## src/rtl/rr_mux_arbiter_pkg.sv

```systemverilog
// Shared types and constants for the round-robin 16:1 mux arbiter.
// Optional tenure limit in the top level is enabled by defining ARB_TIMEOUT_EN.
package arb_pkg;

  localparam int N_REQ = 16;
  localparam int SEL_W = 4;

  typedef enum logic {IDLE, GRANT} arb_state_t;

  typedef logic [SEL_W-1:0] sel_t;

  function automatic logic [N_REQ-1:0] sel2onehot(input sel_t s);
    logic [N_REQ-1:0] v;
    v    = '0;
    v[s] = 1'b1;
    return v;
  endfunction

endpackage

```

## src/rtl/rr_mux_arbiter_pick.sv

```systemverilog
// Rotate-priority encoder: first requester at or after ptr (cyclic), optionally
// ignoring one index. Rotates req so ptr lands at bit 0, encodes, adds ptr back.
module rr_pick
  import arb_pkg::*;
(
  input  logic [N_REQ-1:0] req,
  input  sel_t             ptr,
  input  logic             excl_en,
  input  sel_t             excl_idx,
  output logic             found,
  output sel_t             idx
);

  logic [N_REQ-1:0] masked;
  logic [N_REQ-1:0] rot;
  sel_t             off;
  logic             hit;

  always_comb begin
    masked = req;
    if (excl_en) begin
      masked[excl_idx] = 1'b0;
    end
  end

  always_comb begin
    rot = '0;
    for (int unsigned i = 0; i < N_REQ; i++) begin
      rot[i] = masked[sel_t'(ptr + sel_t'(i))];
    end
  end

  always_comb begin
    off = '0;
    hit = 1'b0;
    for (int unsigned i = 0; i < N_REQ; i++) begin
      if (rot[i] && !hit) begin
        off = sel_t'(i);
        hit = 1'b1;
      end
    end
  end

  assign found = |rot;
  assign idx   = sel_t'(ptr + off);

endmodule

```

## src/rtl/rr_mux_arbiter.sv

```systemverilog
// Round-robin arbiter driving the select of a shared 16:1 mux.
// Define ARB_TIMEOUT_EN to force rotation after MAX_HOLD cycles of contended tenure.
module rr_mux_arbiter
  import arb_pkg::*;
#(
  parameter int MAX_HOLD = 8
)
(
  input  logic             clk,
  input  logic             reset,
  input  logic [N_REQ-1:0] req,
  output logic [N_REQ-1:0] grant,
  output sel_t             sel,
  output logic             busy
);

  if (MAX_HOLD < 1) begin : g_max_hold_chk
    $error("MAX_HOLD must be >= 1");
  end

  arb_state_t       state_q, state_d;
  sel_t             ptr_q, ptr_d;
  sel_t             sel_q, sel_d;
  logic [N_REQ-1:0] grant_q, grant_d;

  logic owner_req;
  logic force_rot;
  logic load;
  sel_t pick_ptr;
  logic pick_found;
  sel_t pick_idx;

  assign owner_req = req[sel_q];

`ifdef ARB_TIMEOUT_EN
  localparam int CNT_W = (MAX_HOLD > 1) ? $clog2(MAX_HOLD) : 1;
  typedef logic [CNT_W-1:0] cnt_t;
  localparam cnt_t HOLD_LIM = cnt_t'(MAX_HOLD - 1);

  cnt_t cnt_q, cnt_d;
  logic others_req;

  assign others_req = |(req & ~grant_q);
  assign force_rot  = (state_q == GRANT) && (cnt_q == HOLD_LIM) && owner_req && others_req;

  always_comb begin
    cnt_d = cnt_q;
    if (state_d != GRANT || load) begin
      cnt_d = '0;
    end else if (cnt_q != HOLD_LIM) begin
      cnt_d = cnt_q + cnt_t'(1);
    end
  end

  always_ff @(posedge clk or negedge reset) begin
    if (!reset) begin
      cnt_q <= '0;
    end else begin
      cnt_q <= cnt_d;
    end
  end
`else
  assign force_rot = 1'b0;
`endif

  // While busy, the search always starts just past the current owner so the
  // releasing owner ends up with lowest priority.
  assign pick_ptr = (state_q == GRANT) ? sel_t'(sel_q + sel_t'(1)) : ptr_q;

  rr_pick u_pick (
    .req      (req),
    .ptr      (pick_ptr),
    .excl_en  (force_rot),
    .excl_idx (sel_q),
    .found    (pick_found),
    .idx      (pick_idx)
  );

  always_comb begin
    state_d = state_q;
    ptr_d   = ptr_q;
    sel_d   = sel_q;
    grant_d = grant_q;
    load    = 1'b0;
    unique case (state_q)
      IDLE: begin
        grant_d = '0;
        if (pick_found) begin
          grant_d = sel2onehot(pick_idx);
          sel_d   = pick_idx;
          load    = 1'b1;
          state_d = GRANT;
        end
      end
      GRANT: begin
        if (!owner_req || force_rot) begin
          ptr_d = pick_ptr;
          if (pick_found) begin
            grant_d = sel2onehot(pick_idx);
            sel_d   = pick_idx;
            load    = 1'b1;
          end else begin
            grant_d = '0;
            state_d = IDLE;
          end
        end
      end
      default: begin
        grant_d = '0;
        state_d = IDLE;
      end
    endcase
  end

  always_ff @(posedge clk or negedge reset) begin
    if (!reset) begin
      state_q <= IDLE;
      ptr_q   <= '0;
      sel_q   <= '0;
      grant_q <= '0;
    end else begin
      state_q <= state_d;
      ptr_q   <= ptr_d;
      sel_q   <= sel_d;
      grant_q <= grant_d;
    end
  end

  assign grant = grant_q;
  assign sel   = sel_q;
  assign busy  = (state_q == GRANT);

endmodule

```

## config.mk

```make
export PLATFORM = ihp-sg13g2
export DESIGN_NAME = rr_mux_arbiter
export DESIGN_NICKNAME = d
export VERILOG_FILES = /design/src/rtl/rr_mux_arbiter_pkg.sv /design/src/rtl/rr_mux_arbiter_pick.sv /design/src/rtl/rr_mux_arbiter.sv
export SDC_FILE = /design/constraint.sdc
export NUM_CORES = 1
export LEC_CHECK = 0
export ABC_AREA = 1
export BUFFER_PORTS_ARGS = -buffer_cell sg13g2_buf_2
export CORE_AREA = 18 18 124 127
export DETAILED_ROUTE_END_ITERATION = 10
export DIE_AREA = 0 0 142 145
export SLEW_MARGIN = 40
export SYNTH_ARGS = -nofsm -noshare
export SYNTH_HDL_FRONTEND = slang
export SYNTH_SLANG_ARGS = --single-unit
```

## constraint.sdc

```tcl
create_clock -name clk -period 3.67 [get_ports clk]
set_input_delay 0.367 -clock clk [delete_from_list [all_inputs] [get_ports clk]]
set_output_delay 0.367 -clock clk [all_outputs]
set_load 0.01 [all_outputs]
```

## ihp-sg13g2_excerpts/config.mk

```make
# Excerpt of ihp-sg13g2/config.mk
# A value set with ?= is a default, which the design's own settings replace.
export DONT_USE_CELLS += \
sg13g2_lgcp_1 \
sg13g2_sighold \
sg13g2_slgcp_1 \
sg13g2_dfrbp_2
export CORE_MARGIN ?= 17.5
export PLACE_DENSITY ?= 0.65
export MIN_ROUTING_LAYER    ?= Metal2
export MAX_ROUTING_LAYER    ?= Metal5
```

## ihp-sg13g2_excerpts/tech.lef

```lef
# Excerpt of ihp-sg13g2/lef/sg13g2_tech.lef
LAYER Metal1
  TYPE ROUTING ;
  DIRECTION HORIZONTAL ;
  PITCH 0.42 ;
  WIDTH 0.16 ;
END Metal1
LAYER Metal2
  TYPE ROUTING ;
  DIRECTION VERTICAL ;
  PITCH 0.48 ;
  WIDTH 0.20 ;
END Metal2
LAYER Metal3
  TYPE ROUTING ;
  DIRECTION HORIZONTAL ;
  PITCH 0.42 ;
  WIDTH 0.20 ;
END Metal3
LAYER Metal4
  TYPE ROUTING ;
  DIRECTION VERTICAL ;
  PITCH 0.48 ;
  WIDTH 0.20 ;
END Metal4
LAYER Metal5
  TYPE ROUTING ;
  DIRECTION HORIZONTAL ;
  PITCH 0.42 ;
  WIDTH 0.20 ;
END Metal5
# Excerpt of ihp-sg13g2/lef/sg13g2_stdcell.lef
SITE CoreSite
  CLASS CORE ;
  SIZE 0.48 BY 3.78 ;
END CoreSite
```

## ihp-sg13g2_excerpts/setRC.tcl

```tcl
# Excerpt of ihp-sg13g2/setRC.tcl
# Resistance in kohm and capacitance in pF, per um of wire. Final timing uses extracted values instead.
set_layer_rc -layer Metal2 -resistance 2.53519E-03 -capacitance 1.69121E-04
set_layer_rc -layer Metal3 -resistance 1.54329E-03 -capacitance 1.82832E-04
set_layer_rc -layer Metal4 -resistance 6.31424E-04 -capacitance 1.66454E-04
set_layer_rc -layer Metal5 -resistance 6.84051E-04 -capacitance 8.57431E-05
set_wire_rc -signal -resistance 2.07259E-03 -capacitance 1.73072E-04
set_wire_rc -clock -resistance 2.48603E-03 -capacitance 1.44812E-04
```

## ihp-sg13g2_excerpts/cells.lib

```liberty
/* Excerpt of the cell library that the flow read, with its values unchanged. It holds, for a
   selection of cell families, the type with the most total area after synthesis of the first run.
   Some cells of the worst setup path after synthesis of the first run are included. Delay tables
   are given for some arcs of that path, cut to the rows and columns near its slews and loads.
   Everything else is left out. */
/* ihp-sg13g2/lib/sg13g2_stdcell_typ_1p20V_25C.lib */
library (sg13g2_stdcell_typ_1p20V_25C) {
  delay_model : table_lookup;
  capacitive_load_unit (1,pf);
  leakage_power_unit : "1pW";
  time_unit : "1ns";
  voltage_unit : "1V";
  input_threshold_pct_fall : 50;
  input_threshold_pct_rise : 50;
  nom_temperature : 25;
  nom_voltage : 1.2;
  output_threshold_pct_fall : 50;
  output_threshold_pct_rise : 50;
  slew_lower_threshold_pct_fall : 20;
  slew_lower_threshold_pct_rise : 20;
  slew_upper_threshold_pct_fall : 80;
  slew_upper_threshold_pct_rise : 80;
  operating_conditions (sg13g2_stdcell_typ_1p20V_25C) {
    process : 1;
    temperature : 25;
    voltage : 1.2;
  }
  lu_table_template (TIMING_DELAY_7x7ds1) {
    variable_1 : input_net_transition;
    variable_2 : total_output_net_capacitance;
  }
  cell (sg13g2_a21oi_1) {
    area : 9.072;
    cell_leakage_power : 114.477;
    pin (Y) {
      direction : "output";
      function : "!((A1*A2)+B1)";
    }
    pin (A1) {
      direction : "input";
      capacitance : 0.00301392;
    }
    pin (A2) {
      direction : "input";
      capacitance : 0.00304949;
    }
    pin (B1) {
      direction : "input";
      capacitance : 0.00287829;
    }
  }
  cell (sg13g2_buf_8) {
    area : 23.5872;
    pin (X) {
      direction : "output";
      function : "A";
      timing () {
        related_pin : "A";
        timing_sense : positive_unate;
        timing_type : combinational;
        cell_rise (TIMING_DELAY_7x7ds1) {
          index_1 ("0.0966, 0.174");
          index_2 ("0.001, 0.1872");
          values ( \
            "0.0936785, 0.167695", \
            "0.118276, 0.194256" \
          );
        }
      }
    }
    pin (A) {
      direction : "input";
      capacitance : 0.00856578;
    }
  }
  cell (sg13g2_dfrbpq_1) {
    area : 48.9888;
    cell_leakage_power : 510.516;
    pin (Q) {
      direction : "output";
      function : "IQ";
      timing () {
        related_pin : "CLK";
        timing_sense : non_unate;
        timing_type : rising_edge;
        cell_rise (TIMING_DELAY_7x7ds1) {
          index_1 ("0.0186, 0.0966");
          index_2 ("0.0234, 0.039, 0.0648");
          values ( \
            "0.221556, 0.264872, 0.336742", \
            "0.259702, 0.303134, 0.374646" \
          );
        }
      }
    }
    pin (CLK) {
      direction : "input";
      capacitance : 0.00276968;
    }
    pin (D) {
      direction : "input";
      capacitance : 0.00141962;
    }
    pin (RESET_B) {
      direction : "input";
      capacitance : 0.00508666;
    }
    ff (IQ,IQN) {
      clear : "RESET_B'";
      clocked_on : "CLK";
      next_state : "D";
    }
  }
  cell (sg13g2_inv_1) {
    area : 5.4432;
    cell_leakage_power : 63.0032;
    pin (Y) {
      direction : "output";
      function : "!(A)";
    }
    pin (A) {
      direction : "input";
      capacitance : 0.00286745;
    }
  }
  cell (sg13g2_nand2_1) {
    area : 7.2576;
    cell_leakage_power : 81.2456;
    pin (Y) {
      direction : "output";
      function : "!(A*B)";
    }
    pin (A) {
      direction : "input";
      capacitance : 0.00288593;
    }
    pin (B) {
      direction : "input";
      capacitance : 0.00297812;
    }
  }
  cell (sg13g2_nand2_2) {
    area : 10.8864;
    pin (Y) {
      direction : "output";
      function : "!(A*B)";
      timing () {
        related_pin : "A";
        timing_sense : negative_unate;
        timing_type : combinational;
        cell_rise (TIMING_DELAY_7x7ds1) {
          index_1 ("0.0186, 0.0966");
          index_2 ("0.001, 0.0468, 0.078");
          values ( \
            "0.0204448, 0.0866931, 0.130066", \
            "0.0389719, 0.129352, 0.17423" \
          );
        }
      }
    }
    pin (A) {
      direction : "input";
      capacitance : 0.00559162;
    }
    pin (B) {
      direction : "input";
      capacitance : 0.00571313;
    }
  }
  cell (sg13g2_nor2_2) {
    area : 10.8864;
    pin (Y) {
      direction : "output";
      function : "!(A+B)";
      timing () {
        related_pin : "B";
        timing_sense : negative_unate;
        timing_type : combinational;
        cell_rise (TIMING_DELAY_7x7ds1) {
          index_1 ("0.0186, 0.0966");
          index_2 ("0.001, 0.0234, 0.039");
          values ( \
            "0.0310609, 0.0993172, 0.144975", \
            "0.0515849, 0.133242, 0.179925" \
          );
        }
      }
    }
    pin (A) {
      direction : "input";
      capacitance : 0.00580332;
    }
    pin (B) {
      direction : "input";
      capacitance : 0.00560432;
    }
  }
  cell (sg13g2_o21ai_1) {
    area : 9.072;
    cell_leakage_power : 126.64;
    pin (Y) {
      direction : "output";
      function : "!((A1+A2)*B1)";
    }
    pin (A1) {
      direction : "input";
      capacitance : 0.00337155;
    }
    pin (A2) {
      direction : "input";
      capacitance : 0.0033406;
    }
    pin (B1) {
      direction : "input";
      capacitance : 0.00320963;
    }
  }
}
```

After elaboration in Yosys (flattened, before gate mapping)
Cells that the tools add are included.
{ "totals": {"output_inout_bits": 21, "regBits": 25, "inputBits": 18} }
{ "classes": {"order_cmp": 19, "n_bitwise": 2, "addsub": 17, "n_eq_ne": 1, "n_mux": 76, "reduce_logical": 33} }
{ "op_table": {"columns": ["cell", "count"], "rows": [
  ["4-bit by 5-bit less-than comparator with 1-bit output, second input constant", 18],
  ["1-bit binary-select mux with 4-bit select", 17],
  ["4-bit 2-to-1 mux", 11],
  ["1-bit 2-to-1 mux", 36],
  ["4-bit adder, second input constant", 8],
  ["16-bit 2-to-1 mux", 2],
  ["16-bit one-hot mux with 2 select lines", 1],
  ["4-bit by 3-bit adder with 4-bit output, second input constant", 4],
  ["1-bit logical AND", 16],
  ["16-bit OR reduction", 1],
  ["1-bit zero test", 15],
  ["3-bit 2-to-1 mux", 4],
  ["4-bit by 1-bit adder with 4-bit output, second input constant", 2],
  ["4-bit by 2-bit adder with 4-bit output, second input constant", 2],
  ["4-bit one-hot mux with 2 select lines", 1],
  ["4-bit adder", 1],
  ["1-bit demux with 4-bit select", 1],
  ["4-bit by 1-bit >= comparator with 1-bit output, second input constant", 1],
  ["2-bit 2-to-1 mux", 2],
  ["2-bit != test, second input constant", 1],
  ["1-bit NOT", 2],
  ["1-bit one-hot mux with 2 select lines", 1],
  ["2-bit AND reduction", 1]
]} }

Depth between registers and ports, before layout
Gate-level depths: netlist of the first run.
{ "depth": {"word_depth": 58, "ltp_mapped": 27, "mapped_depth_nobuf": 25} }

Cells and area by module
Synthesis of the first run repeated with hierarchy kept, for this count alone.
{ "unflattened": {"hier_cells": 485, "hier_area_um2": 5192.8} }
{ "modules_own_cells": {"columns": ["mod", "cells_each", "instances", "area_each_um2"], "rows": [
  ["rr_pick", 310, 1, 2696.2],
  ["rr_mux_arbiter", 175, 1, 2496.6]
]} }

Worst setup path after synthesis of the first run
No wires, ideal clock.
{ "synth_timing": {"kind": "flip-flop to flip-flop", "from": "reg sel_q[0], in the netlist sel[0]", "to": "reg grant_q[10], in the netlist grant[10]", "required_ns": 3.552, "setup_time_ns": 0.118, "path_stages_with_launch": 23, "arrival_time_ns": 2.170, "setup_slack_ns": 1.382, "cell_sequence": "dfrbpq_1 > buf_8 > nand2_1 > nand2_1 > buf_2 > nand3_1 > buf_4 > xnor2_1 > nand3_1 > nand3_1 > nand3_1 > nor2_2 > nand2_2 > nor2_2 > nand3_1 > nand2_1 > nand2_2 > nand2_2 > nor2b_2 > nor3_1 > nor2_2 > nand3_1 > nand2_1"} }
{ "synth_via": {"elab_chain_len": 58, "elab_cells_between_ends": 122, "cone_classes": "17 x add/sub; 2 x order compare; 1 x eq/ne; 70 x mux; 32 x reduce/logical"} }
{ "synth_lines": {"columns": ["item", "line", "rtl"], "rows": [
  ["from (decl)", "rr_mux_arbiter.sv:23", "sel_t sel_q, sel_d;"],
  ["from (signal assigned)", "rr_mux_arbiter.sv:124", "sel_q <= sel_d;"],
  ["branches (longest 58 deep; another with 4-bit by 1-bit adder with 4-bit output)", null, null],
  ["to (signal assigned)", "rr_mux_arbiter.sv:125", "grant_q <= grant_d;"],
  ["to (decl)", "rr_mux_arbiter.sv:24", "logic [N_REQ-1:0] grant_q, grant_d;"]
]} }
Parallel ways; which one is timed is not known. The select of a mux whose other input is x is not followed.
A chain may end at the register's enable or synchronous reset.

Worst setup path after layout of the first run
{ "layout_timing": {"from": "reg sel_q[0], in the netlist sel[0]", "to": "reg grant_q[4], in the netlist grant[4]"} }
The elaborated chain is that of the path after synthesis.

Cells and area after synthesis of the first run, for the excerpt's cell types
{ "synth_cells_by_type": {"columns": ["cell_type", "count", "total_area_um2"], "rows": [
  ["nand2_1", 175, 1270.1],
  ["dfrbpq_1", 25, 1224.7],
  ["o21ai_1", 29, 263.1],
  ["inv_1", 30, 163.3],
  ["nand2_2", 14, 152.4],
  ["a21oi_1", 16, 145.2],
  ["nor2_2", 6, 65.3],
  ["buf_8", 2, 47.2],
  ["types not in the excerpt (20)", 179, 1774.4],
  ["all cells", 476, 5105.6]
]} }

Slew, load and delay along the worst setup path after synthesis of the first run
No wires, ideal clock.
{ "synth_path_start": {"kind": "flip-flop to flip-flop", "launch_clk_at_ns": 0.0000} }
{ "synth_path_arcs": {"columns": ["cell_type", "arc", "edges", "in_slew_ns", "load_pF", "cell_delay_ns", "t_out_ns"], "rows": [
  ["dfrbpq_1", "CLK to Q", "rise to rise", 0.0000, 0.0273, 0.2233, 0.2233],
  ["buf_8", "A to X", "rise to rise", 0.1188, 0.0305, 0.1126, 0.3359],
  ["nand2_1", "A to Y", "rise to fall", 0.0331, 0.0057, 0.0547, 0.3906],
  ["nand2_1", "B to Y", "fall to rise", 0.0467, 0.0027, 0.0410, 0.4316],
  ["buf_2", "A to X", "rise to rise", 0.0300, 0.0228, 0.0950, 0.5266],
  ["nand3_1", "C to Y", "rise to fall", 0.0577, 0.0118, 0.1369, 0.6635],
  ["buf_4", "A to X", "fall to fall", 0.1268, 0.0343, 0.1332, 0.7967],
  ["xnor2_1", "A to Y", "fall to rise", 0.0439, 0.0118, 0.1280, 0.9246],
  ["nand3_1", "A to Y", "rise to fall", 0.1304, 0.0057, 0.1093, 1.0339],
  ["nand3_1", "A to Y", "fall to rise", 0.0887, 0.0062, 0.0657, 1.0996],
  ["nand3_1", "C to Y", "rise to fall", 0.0552, 0.0083, 0.1143, 1.2139],
  ["nor2_2", "B to Y", "fall to rise", 0.0949, 0.0184, 0.1143, 1.3282],
  ["nand2_2", "B to Y", "rise to fall", 0.1017, 0.0083, 0.0764, 1.4046],
  ["nor2_2", "B to Y", "fall to rise", 0.0503, 0.0088, 0.0651, 1.4697],
  ["nand3_1", "A to Y", "rise to fall", 0.0593, 0.0086, 0.1052, 1.5749],
  ["nand2_1", "B to Y", "fall to rise", 0.0991, 0.0086, 0.0805, 1.6554],
  ["nand2_2", "A to Y", "rise to fall", 0.0623, 0.0055, 0.0505, 1.7059],
  ["nand2_2", "A to Y", "fall to rise", 0.0370, 0.0084, 0.0364, 1.7423],
  ["nor2b_2", "B_N to Y", "rise to rise", 0.0416, 0.0146, 0.1298, 1.8722],
  ["nor3_1", "C to Y", "rise to fall", 0.0841, 0.0058, 0.0585, 1.9306],
  ["nor2_2", "A to Y", "fall to rise", 0.0462, 0.0233, 0.1168, 2.0475],
  ["nand3_1", "A to Y", "rise to fall", 0.1138, 0.0028, 0.0855, 2.1330],
  ["nand2_1", "A to Y", "fall to rise", 0.0649, 0.0014, 0.0366, 2.1696]
]} }
{ "synth_capture": {"arrival_time_ns": 2.1696, "required_ns": 3.5517, "setup_slack_ns": 1.3822} }

==> results by group, run 1 <==
Logic synthesis
  • Post-synth cell types: 28
  • Avg Synthesized Cell Area: 10.7 µm²
  • Seq/Total Area, Yosys: about a quarter
  • Synthesized cell area: 0.00511 mm²
  • Combinational family with the most area after synthesis: simple AND/OR/NAND/NOR gates
  • Mux share of post-synthesis cell area: 0%
  • Seq cells post-synth: 25
  • Synth warn: 1
  • Mapped Nets: 494
  • Syn Inst Count: 476
  • Simple-gate share of the synthesized area: 53.6%
  • Compound-Gate Fraction of Synth Area: under 10%
  • Post-synthesis xor/xnor area fraction: roughly 4%
  • Dominant synthesized flop cell: dfrbpq_1

STA
  • Max-fanout violation count: 0
  • Final Skew: 6.40 ps
  • Final hold vios: 0
  • Part of the cycle the worst path needs: 83.7%
  • Slew @ Worst Pin: between 200 and 300 ps
  • Unrepaired setup endpoints after global routing: no
  • Setup-failing EPs final: 0
  • Slew Limit Fails: 0
  • Crit path time final: 3070 ps
  • Setup TNS: 0 ps
  • Max Clock Freq: roughly 330 MHz
  • Worst slew margin: 89.3%

GRT
  • Antenna violations before repair: 0
  • Vias in the first global route: 3080
  • Remaining global-route overflow: 0
  • First-pass GRT wire length: 17700 µm
  • Largest net degree at the start of global routing: 9
  • Total track usage: 7.30%

Layout
  • Multi-input gate area: between 0.003 and 0.004 mm²
  • Nets@finish: about 550
  • Most frequent cells in the layout: nand2_1, nand3_1, buf_2
  • Layout Area Growth over Synthesis: 7.50%
  • Register area: ~0.0012 mm²
  • Ant diodes: 0
  • Layout fillers: 741
  • Commonest non-fill, non-tap cell in the layout: nand2_1
  • Fraction of layout cells with a size suffix above 1: ~14%

Clocking
  • Clock slew at reported path FFs: about 50 ps
  • Num CTS Buffers: 5
  • CTS Root Cell: buf_4
  • # hold bufs at CTS: 0
  • Post_cts resized: 0
  • CTS tree: done
  • Clock buffer depth: 2
  • H-tree Lvls: 2
  • Setup bufs post-CTS: 0
  • Clock sink count: 25
  • Clock latency on the worst-skew pair: 200 ps

Critical path
  • Startpoint Class: flop
  • Reg-to-reg slack, setup: 600 ps
  • CP Data Arrival Time: approximately 3200 ps
  • Kind of critical path: flop to flop
  • CP most frequent cell: nand2_1
  • WP buf/inv: 5
  • Levels on crit path: 29
  • CP peak stage delay: 230 ps
  • Reg-to-reg endpoint: grant[4]
  • CP required: about 3800 ps
  • Worst setup path startpoint: sel[0]
  • Top Family by Delay on Critical Path: simple AND/OR/NAND/NOR gates
  • Worst reg2reg path depth: 29
  • Crit-path max FO: 8
  • CP max-delay cell: dfrbpq_1
  • Reg2reg start: sel[0]
  • Element type at the critical path end: flop
  • CP endpoint: grant[4]

Routing
  • Antenna viol nets, final: 0
  • DR WL Metal3: around 4800 µm
  • Metal4 wire length: 187 µm
  • Wl on Metal2: approximately 5800 µm
  • WL final: 10800 µm
  • Wire per inst: 20.4 µm
  • DRC: 0
  • DR iter-0 viols: 135
  • First-pass DRT Iterations: 4
  • DR vias: 3067
  • Vias per cell: 5.78

Run status
  • Status: finished clean

Die
  • IO Pins: 39
  • Core area: 0.0112 mm²
  • Well-Tap Cells: 0
  • Die width: 142 µm
  • # rows: 28
  • Die Y: 145 µm
  • Die area: 0.0206 mm²
  • Initial Util: 45.7%

Run
  • Max-cap violations: 0

Placement
  • Dpl hpwl: 9190 µm
  • Placer Congestion: around 0.48
  • # port buffers: 38

Min path
  • Hold Path Class: flop to flop
[stage by stage]
stage	hold slack, ps	cell area (µm²)	cells	worst slack (ps)	util [%]
after floorplan	266	5110	476	1380	-
after global routing	310	5490	531	179	49.1
after detailed placement	283	5400	523	623	48.3
final	295	5490	531	600	49.1
after global placement	282	5400	523	728	48.3
after CTS	299	5490	531	611	49.1
[worst reg2reg max path: cells and delay by family (launching register included)]
family / cells / stage delay [ps]
buf+inv: 5 / 730
compound gates: 1 / 110
flops: 1 / 230
simple gates: 23 / 1870
[layer usage]
layer   global-route usage (%)  share of wire, %  up-vias
Metal5                       0                 0        -
Metal1                       -                 -     1665
Metal2                    18.0                54     1356
Metal4                       0               1.7        0
Metal3                    11.8                44       46
[cells by family (layout without fill, tap and decap cells)]
family                 count (synthesis)  after routing
AND/OR/NAND/NOR                      332            332
buffers and inverters                 55            110
AO/OA/AOI/OAI                         50             50
flip-flops                            25             25
XOR/XNOR                              14             14
[area by class of cell]
| cell class | count | share of cell area, % |
|---|---|---|
| clock buffers | 5 | 1.32 |
| inverters | 36 | 3.97 |
| repair buffers | 66 | 9.98 |
| clock inverters | 3 | 0.298 |
| multi-input cells | 396 | 62.1 |
| flip-flops and latches | 25 | 22.3 |
[synthesized netlist by cell type (3+ instances only)]
cell type  count  share of area, %
buf_4          4               1.1
inv_2          3              0.43
buf_1          3              0.43
nand4_1        3              0.64
nand2_1      175                25
inv_4          3              0.64
nor2b_1       13               2.3
nand3_1       88                16
inv_1         30               3.2
nor2_1        14               2.0
xnor2_1        9               2.6
nand2_2       14               3.0
nand2b_1       9               1.6
o21ai_1       29               5.2
nor2b_2        5               1.2
nor2_2         6               1.3
nor3_1         3              0.53
a21oi_1       16               2.8
xor2_1         5               1.4
dfrbpq_1      25                24
buf_2          9               1.6
[registers in the layout, summed over array words and instances (netlist names)]
name,flops
busy,1
ptr_q,4
sel,4
grant,16
[worst min path at each step]
stage / cells after the start / slack, ps / endpoint / startpoint
after global routing: 2 / 310 / grant[0] / grant[0]
after floorplan: 2 / 270 / ptr_q[3] / ptr_q[3]
final: 2 / 300 / grant[6] / grant[6]
after detailed placement: 2 / 280 / grant[8] / grant[8]
after CTS: 2 / 300 / ptr_q[1] / ptr_q[1]
after global placement: 2 / 280 / ptr_q[1] / ptr_q[1]
Power of run 1 is left out: the tool's default activity adds up to more than one toggle a clock period on the data nets, which glitch-free logic cannot reach.
==> inputs of run 2 (changes only) <==
==> constraint.sdc (replaced) <==
create_clock -name clk -period 2.9 [get_ports clk]
set_input_delay 0.29 -clock clk [delete_from_list [all_inputs] [get_ports clk]]
set_output_delay 0.29 -clock clk [all_outputs]
set_load 0.01 [all_outputs]
==> run 2 against run 1 <==
First-iteration DRC count is 56% higher; clock-buffer cell count stayed put; final cell count is 2.8% higher; global-route usage is 0.12 points lower; die area stayed put; worst setup slack worse by 350 ps; sequential share of layout area is 0.51 points lower; critical path depth is 4 lower; via count is 2.5% higher; design area is 2.8% higher; critical path type unchanged; highest routed layer unchanged.
==> results by group, run 2 (synthesized netlist as in run 1, its figures left out) <==
Run status
  • Status: finished clean

Placement
  • # port buffers: 38
  • Pre-CTS setup slack: 119 ps
  • Dpl hpwl: 9130 µm
  • Placer Congestion: 0.500
  • Inst Count DP: 527

STA
  • Crit path time final: between 2000 and 3000 ps
  • Final worst slack: 251 ps
  • Final Skew: 1.30 ps
  • Setup-failing EPs final: 0
  • Slew @ Worst Pin: 278 ps
  • Max Clock Freq: 377 MHz
  • Max-fanout violation count: 0
  • Final hold vios: 0
  • Unrepaired setup endpoints after global routing: yes
  • Setup TNS: 0 ps
  • Part of the cycle the worst path needs: 91.4%
  • Worst slew margin: 88.9%
  • Slew Limit Fails: 0

Critical path
  • CP peak stage delay: 240 ps
  • Crit-path max FO: 8
  • Kind of critical path: flop to flop
  • CP required: 2970 ps
  • CP endpoint: grant[1]
  • CP most frequent cell: nand3_1
  • Reg-to-reg endpoint: grant[1]
  • CP Data Arrival Time: ~2700 ps
  • Element type at the critical path end: flop
  • Reg2reg start: sel[0]
  • Worst reg2reg path depth: 25
  • Worst setup path startpoint: sel[0]
  • Startpoint Class: flop
  • CP max-delay cell: dfrbpq_2
  • Reg-to-reg slack, setup: about 250 ps

Routing
  • Antenna viol nets, final: 0
  • DRC: 0
  • First-pass DRT Iterations: 5
  • DR iter-0 viols: 211
  • WL final: 10900 µm
  • Wire per inst: around 20 µm
  • DR vias: 3145
  • Vias per cell: roughly 5.8

GRT
  • Vias in the first global route: around 3100
  • Largest net degree at the start of global routing: 9
  • Antenna violations before repair: 0
  • First-pass GRT wire length: 17400 µm
  • Remaining global-route overflow: 0
  • Total track usage: 7.18%

Clocking
  • Clock sink count: 25
  • Clock slew at reported path FFs: 50 ps
  • Clock buffer depth: 2
  • Num CTS Buffers: 5
  • H-tree Lvls: 2
  • CTS tree: done
  • Clock latency on the worst-skew pair: 190 ps
  • CTS Root Cell: buf_4

Layout
  • Layout fillers: 709
  • Final Util: 50.5%
  • Nets@finish: between 500 and 600
  • Ant diodes: 0
  • Most frequent cells in the layout: nand2_1, nand3_1, buf_2
  • Final cell count without fillers: 546
  • Register area: about 0.0012 mm²
  • Fraction of layout cells with a size suffix above 1: 17.2%
  • Multi-input gate area: 0.00343 mm²
  • Layout Area Growth over Synthesis: 10.5%
  • Max reg flops: 16
  • Commonest non-fill, non-tap cell in the layout: nand2_1

Die
  • Die area: 0.0206 mm²
  • Initial Util: between 40% and 50%
  • Well-Tap Cells: 0
  • IO Pins: 39
  • Die width: between 100 and 150 µm
  • Die Y: 145 µm
  • Core area: 0.0112 mm²
  • # rows: 28

Min path
  • Hold Path Class: flop to flop

Run
  • Max-cap violations: 0
## run 2: changes by cell type in the layout (fill, tap and decap cells not counted), moves of 3 or more
cell      previous run  this run
dfrbpq_1            25        22
buf_2               38        47
dfrbpq_2             0         3
buf_1               28        33
## run 2: final cells by class
class                   count  share of cell area (%)
clock inverters             3                   0.289
multi-input cells         396                    60.7
clock buffers               5                    1.29
repair buffers             81                    12.1
inverters                  36                    3.86
flip-flops and latches     25                    21.8
## run 2: metrics by stage
step / hold WS (ps) / cell area (µm²)
floorplan: 266 / 5110
global placement: 280 / 5430
detailed placement: 284 / 5430
CTS: 298 / 5520
global route: 307 / 5640
finish: 294 / 5640
## run 2: critical path: cells and delay by family (launching register included)
kind / cells / cell delay [ps]
buffers and inverters: 4 / 450
flip-flops: 1 / 240
AND/OR/NAND/NOR: 21 / 1850
## run 2: worst min-delay path by stage
stage | from | end | slack, ps | cells after the start
finish | grant[4] | grant[4] | 290 | 2
global route | reset | grant[4] | 310 | 1
CTS | grant[15] | grant[15] | 300 | 2
detailed placement | grant[8] | grant[8] | 280 | 2
global placement | ptr_q[3] | ptr_q[3] | 280 | 2
floorplan | ptr_q[3] | ptr_q[3] | 270 | 2
## run 2: timing repair
| item | in CTS | in global routing |
|---|---|---|
| setup endpoints to repair | 0 | 19 |
| hold buffers | 0 | 0 |
| setup buffers | 0 | 11 |
| resized for setup | 0 | 16 |
## run 2: metal layers
layer | GRT usage, % | vias up | wire (µm)
Metal3 | 11.9 | 66 | 4810
Metal2 | 17.4 | 1388 | 5740
Metal5 | 0 | - | 0
Metal1 | - | 1691 | -
Metal4 | 0 | 0 | 321
Power of run 2 is left out for the same reason.
==> inputs of run 3 (changes only) <==
--- a/config.mk
+++ b/config.mk
@@ -5,11 +5,11 @@
 export SDC_FILE = /design/constraint.sdc
 export NUM_CORES = 1
 export LEC_CHECK = 0
-export ABC_AREA = 1
 export BUFFER_PORTS_ARGS = -buffer_cell sg13g2_buf_2
-export CORE_AREA = 18 18 124 127
+export CORE_AREA = 18 18 129 132
 export DETAILED_ROUTE_END_ITERATION = 10
-export DIE_AREA = 0 0 142 145
+export DIE_AREA = 0 0 147 150
+export PLACE_DENSITY = 0.75
 export SLEW_MARGIN = 40
 export SYNTH_ARGS = -nofsm -noshare
 export SYNTH_HDL_FRONTEND = slang
==> run 3 against run 2 <==
Design area grew 20%; non-clock buffer count grew 72; sequential share of layout area shrank 3.6 points; core utilization grew 5.4 points; maximum frequency shrank 6.8%; sequential cell count is the same; global-route usage grew 1.1 points; worst setup slack lost 190 ps; critical path type unchanged.
==> results by group, run 3 <==
Run status
  • Status: finished clean

Layout
  • Most frequent cells in the layout: buf_1, buf_2, o21ai_1
  • Final cell count without fillers: 518
  • Fraction of layout cells with a size suffix above 1: about 17%
  • Commonest non-fill, non-tap cell in the layout: buf_1
  • Layout fillers: slightly below 700
  • Max reg flops: 16
  • Layout Area Growth over Synthesis: 19.5%
  • Nets@finish: 535
  • Ant diodes: 0
  • Cell area after layout: between 0.006 and 0.007 mm²

Die
  • Core area: 0.0121 mm²
  • Initial Util: 46.8%
  • # rows: 29
  • Die area: 0.0221 mm²
  • Die width: 147 µm
  • Well-Tap Cells: 0
  • IO Pins: 39
  • Die Y: 150 µm

Placement
  • # port buffers: 38
  • Inst Count DP: ~440
  • Dpl hpwl: 10100 µm
  • Placed cell area: 0.00599 mm²
  • Placer Congestion: 0.492

Routing
  • DRC: 0
  • DR vias: 3554
  • WL final: approximately 14000 µm
  • Wire per inst: 26.7 µm
  • First-pass DRT Iterations: 5
  • DR iter-0 viols: 386
  • Antenna viol nets, final: 0
  • Vias per cell: just under 7

Critical path
  • Element type at the critical path end: flop
  • Crit-path max FO: 7
  • CP required: 2980 ps
  • Startpoint Class: flop
  • CP Data Arrival Time: 2920 ps
  • Kind of critical path: flop to flop

Clocking
  • Clock sink count: 25
  • CTS tree: done
  • Clock slew at reported path FFs: 50 ps
  • CTS Root Cell: buf_4
  • H-tree Lvls: 2
  • Clock latency on the worst-skew pair: 190 ps
  • Num CTS Buffers: 5
  • Clock buffer depth: 2
  • # hold bufs at CTS: 0

STA
  • Max-fanout violation count: 0
  • Slew @ Worst Pin: 293 ps
  • Crit path time final: 2840 ps
  • Max Clock Freq: 352 MHz
  • Worst slew margin: 88.3%
  • Unrepaired setup endpoints after global routing: yes
  • Slew Limit Fails: 0
  • Setup-failing EPs final: 0
  • Final hold vios: 0
  • Setup TNS: 0 ps
  • Final Skew: 5.78 ps
  • Hold_ws: 286 ps
  • Part of the cycle the worst path needs: a little over nine tenths

Logic synthesis
  • Top cell type's share of synthesized area: around 22%
  • Post-synth cell types: 32
  • Syn Inst Count: 392
  • Seq cells post-synth: 25
  • Dominant synthesized flop cell: dfrbpq_1
  • Avg Synthesized Cell Area: 14.4 µm²
  • Mapped Nets: 410
  • Synth warn: 1
  • Largest cells by area after synthesis: dfrbpq_1, mux4_1, mux2_1
  • Post-synth top cells: o21ai_1, nand2_1, mux2_1
  • Seq/Total Area, Yosys: between 20% and 30%
  • Top-count cell post-synth: o21ai_1
  • Synthesized cell area: 0.00566 mm²
  • Post-synth top area cell: dfrbpq_1

GRT
  • Vias in the first global route: 3358
  • Largest net degree at the start of global routing: 9
  • First-pass GRT wire length: between 20000 and 25000 µm
  • Remaining global-route overflow: 0
  • Total track usage: roughly 8.3%
  • Antenna violations before repair: 0

Run
  • Max-cap violations: 0

Min path
  • Hold Path Class: flop to flop
## run 3: cell type report
class	count	area [µm²]	share of cell area, %
clock buffers	5	72.6	1.07
clock inverters	3	16.3	0.241
inverters	18	98.0	1.45
multi-input cells	314	4110	60.7
flip-flops and latches	25	1230	18.2
repair buffers	153	1240	18.4
## run 3: logic make-up (layout without fill, tap and decap cells)
group,after synthesis,count (layout),share of synthesized area (%)
AND/OR/NAND/NOR,163,163,27.0
AO/OA/AOI/OAI,83,83,14.8
buffers and inverters,53,179,8.30
multiplexers,49,49,23.5
flip-flops,25,25,21.6
XOR/XNOR,19,19,4.87
## run 3: worst max-delay path, cell delays in order (launching register included)
cell and delay (ps):
dfrbpq_2 210, buf_1 100, and3_1 150, mux2_1 230, nand2_2 130, buf_2 160
mux4_1 190, mux2_1 150, nor4_2 200, nand4_1 180, nand3b_1 180, buf_1 100
a21oi_1 70, a22oi_1 90, buf_2 130, and2_1 110, a221oi_1 150, buf_2 140
o21ai_1 60
## run 3: metal layers
metal / track usage [%] / wire length (µm) / up-vias
Metal5: 0 / 0 / -
Metal4: 0.925 / 891 / 0
Metal3: 11.3 / 5420 / 161
Metal2: 22.7 / 7510 / 1665
Metal1: - / - / 1728
## run 3: worst paths after layout
path / start / end / slack, ps / depth (start not counted)
hold / removal: grant[3] / grant[3] / 290 / 2
min in group asynchronous: reset / busy / 350 / 1
setup / recovery: sel[1] / grant[5] / 60 / 18
max in group asynchronous: reset / grant[2] / 2260 / 2
setup reg to reg: sel[1] / grant[5] / 60 / 18
hold reg to reg: grant[3] / grant[3] / 290 / 2
## run 3: what timing repair did
action                                  in CTS  in global routing
endpoints found under the hold margin        0                  0
pin swaps                                    6                 15
setup buffers                               47                 30
endpoints found under the setup margin      16                 20
gates resized for setup                     12                 24
## run 3: per-stage QoR
stage               setup slack [ps]  utilization, %
detailed placement             -76.4            49.5
floorplan                       71.2               -
global placement                33.4            49.5
finish                          56.3            55.9
CTS                           -0.173            53.3
global route                    -143            55.9
Power of run 3 is left out for the same reason.
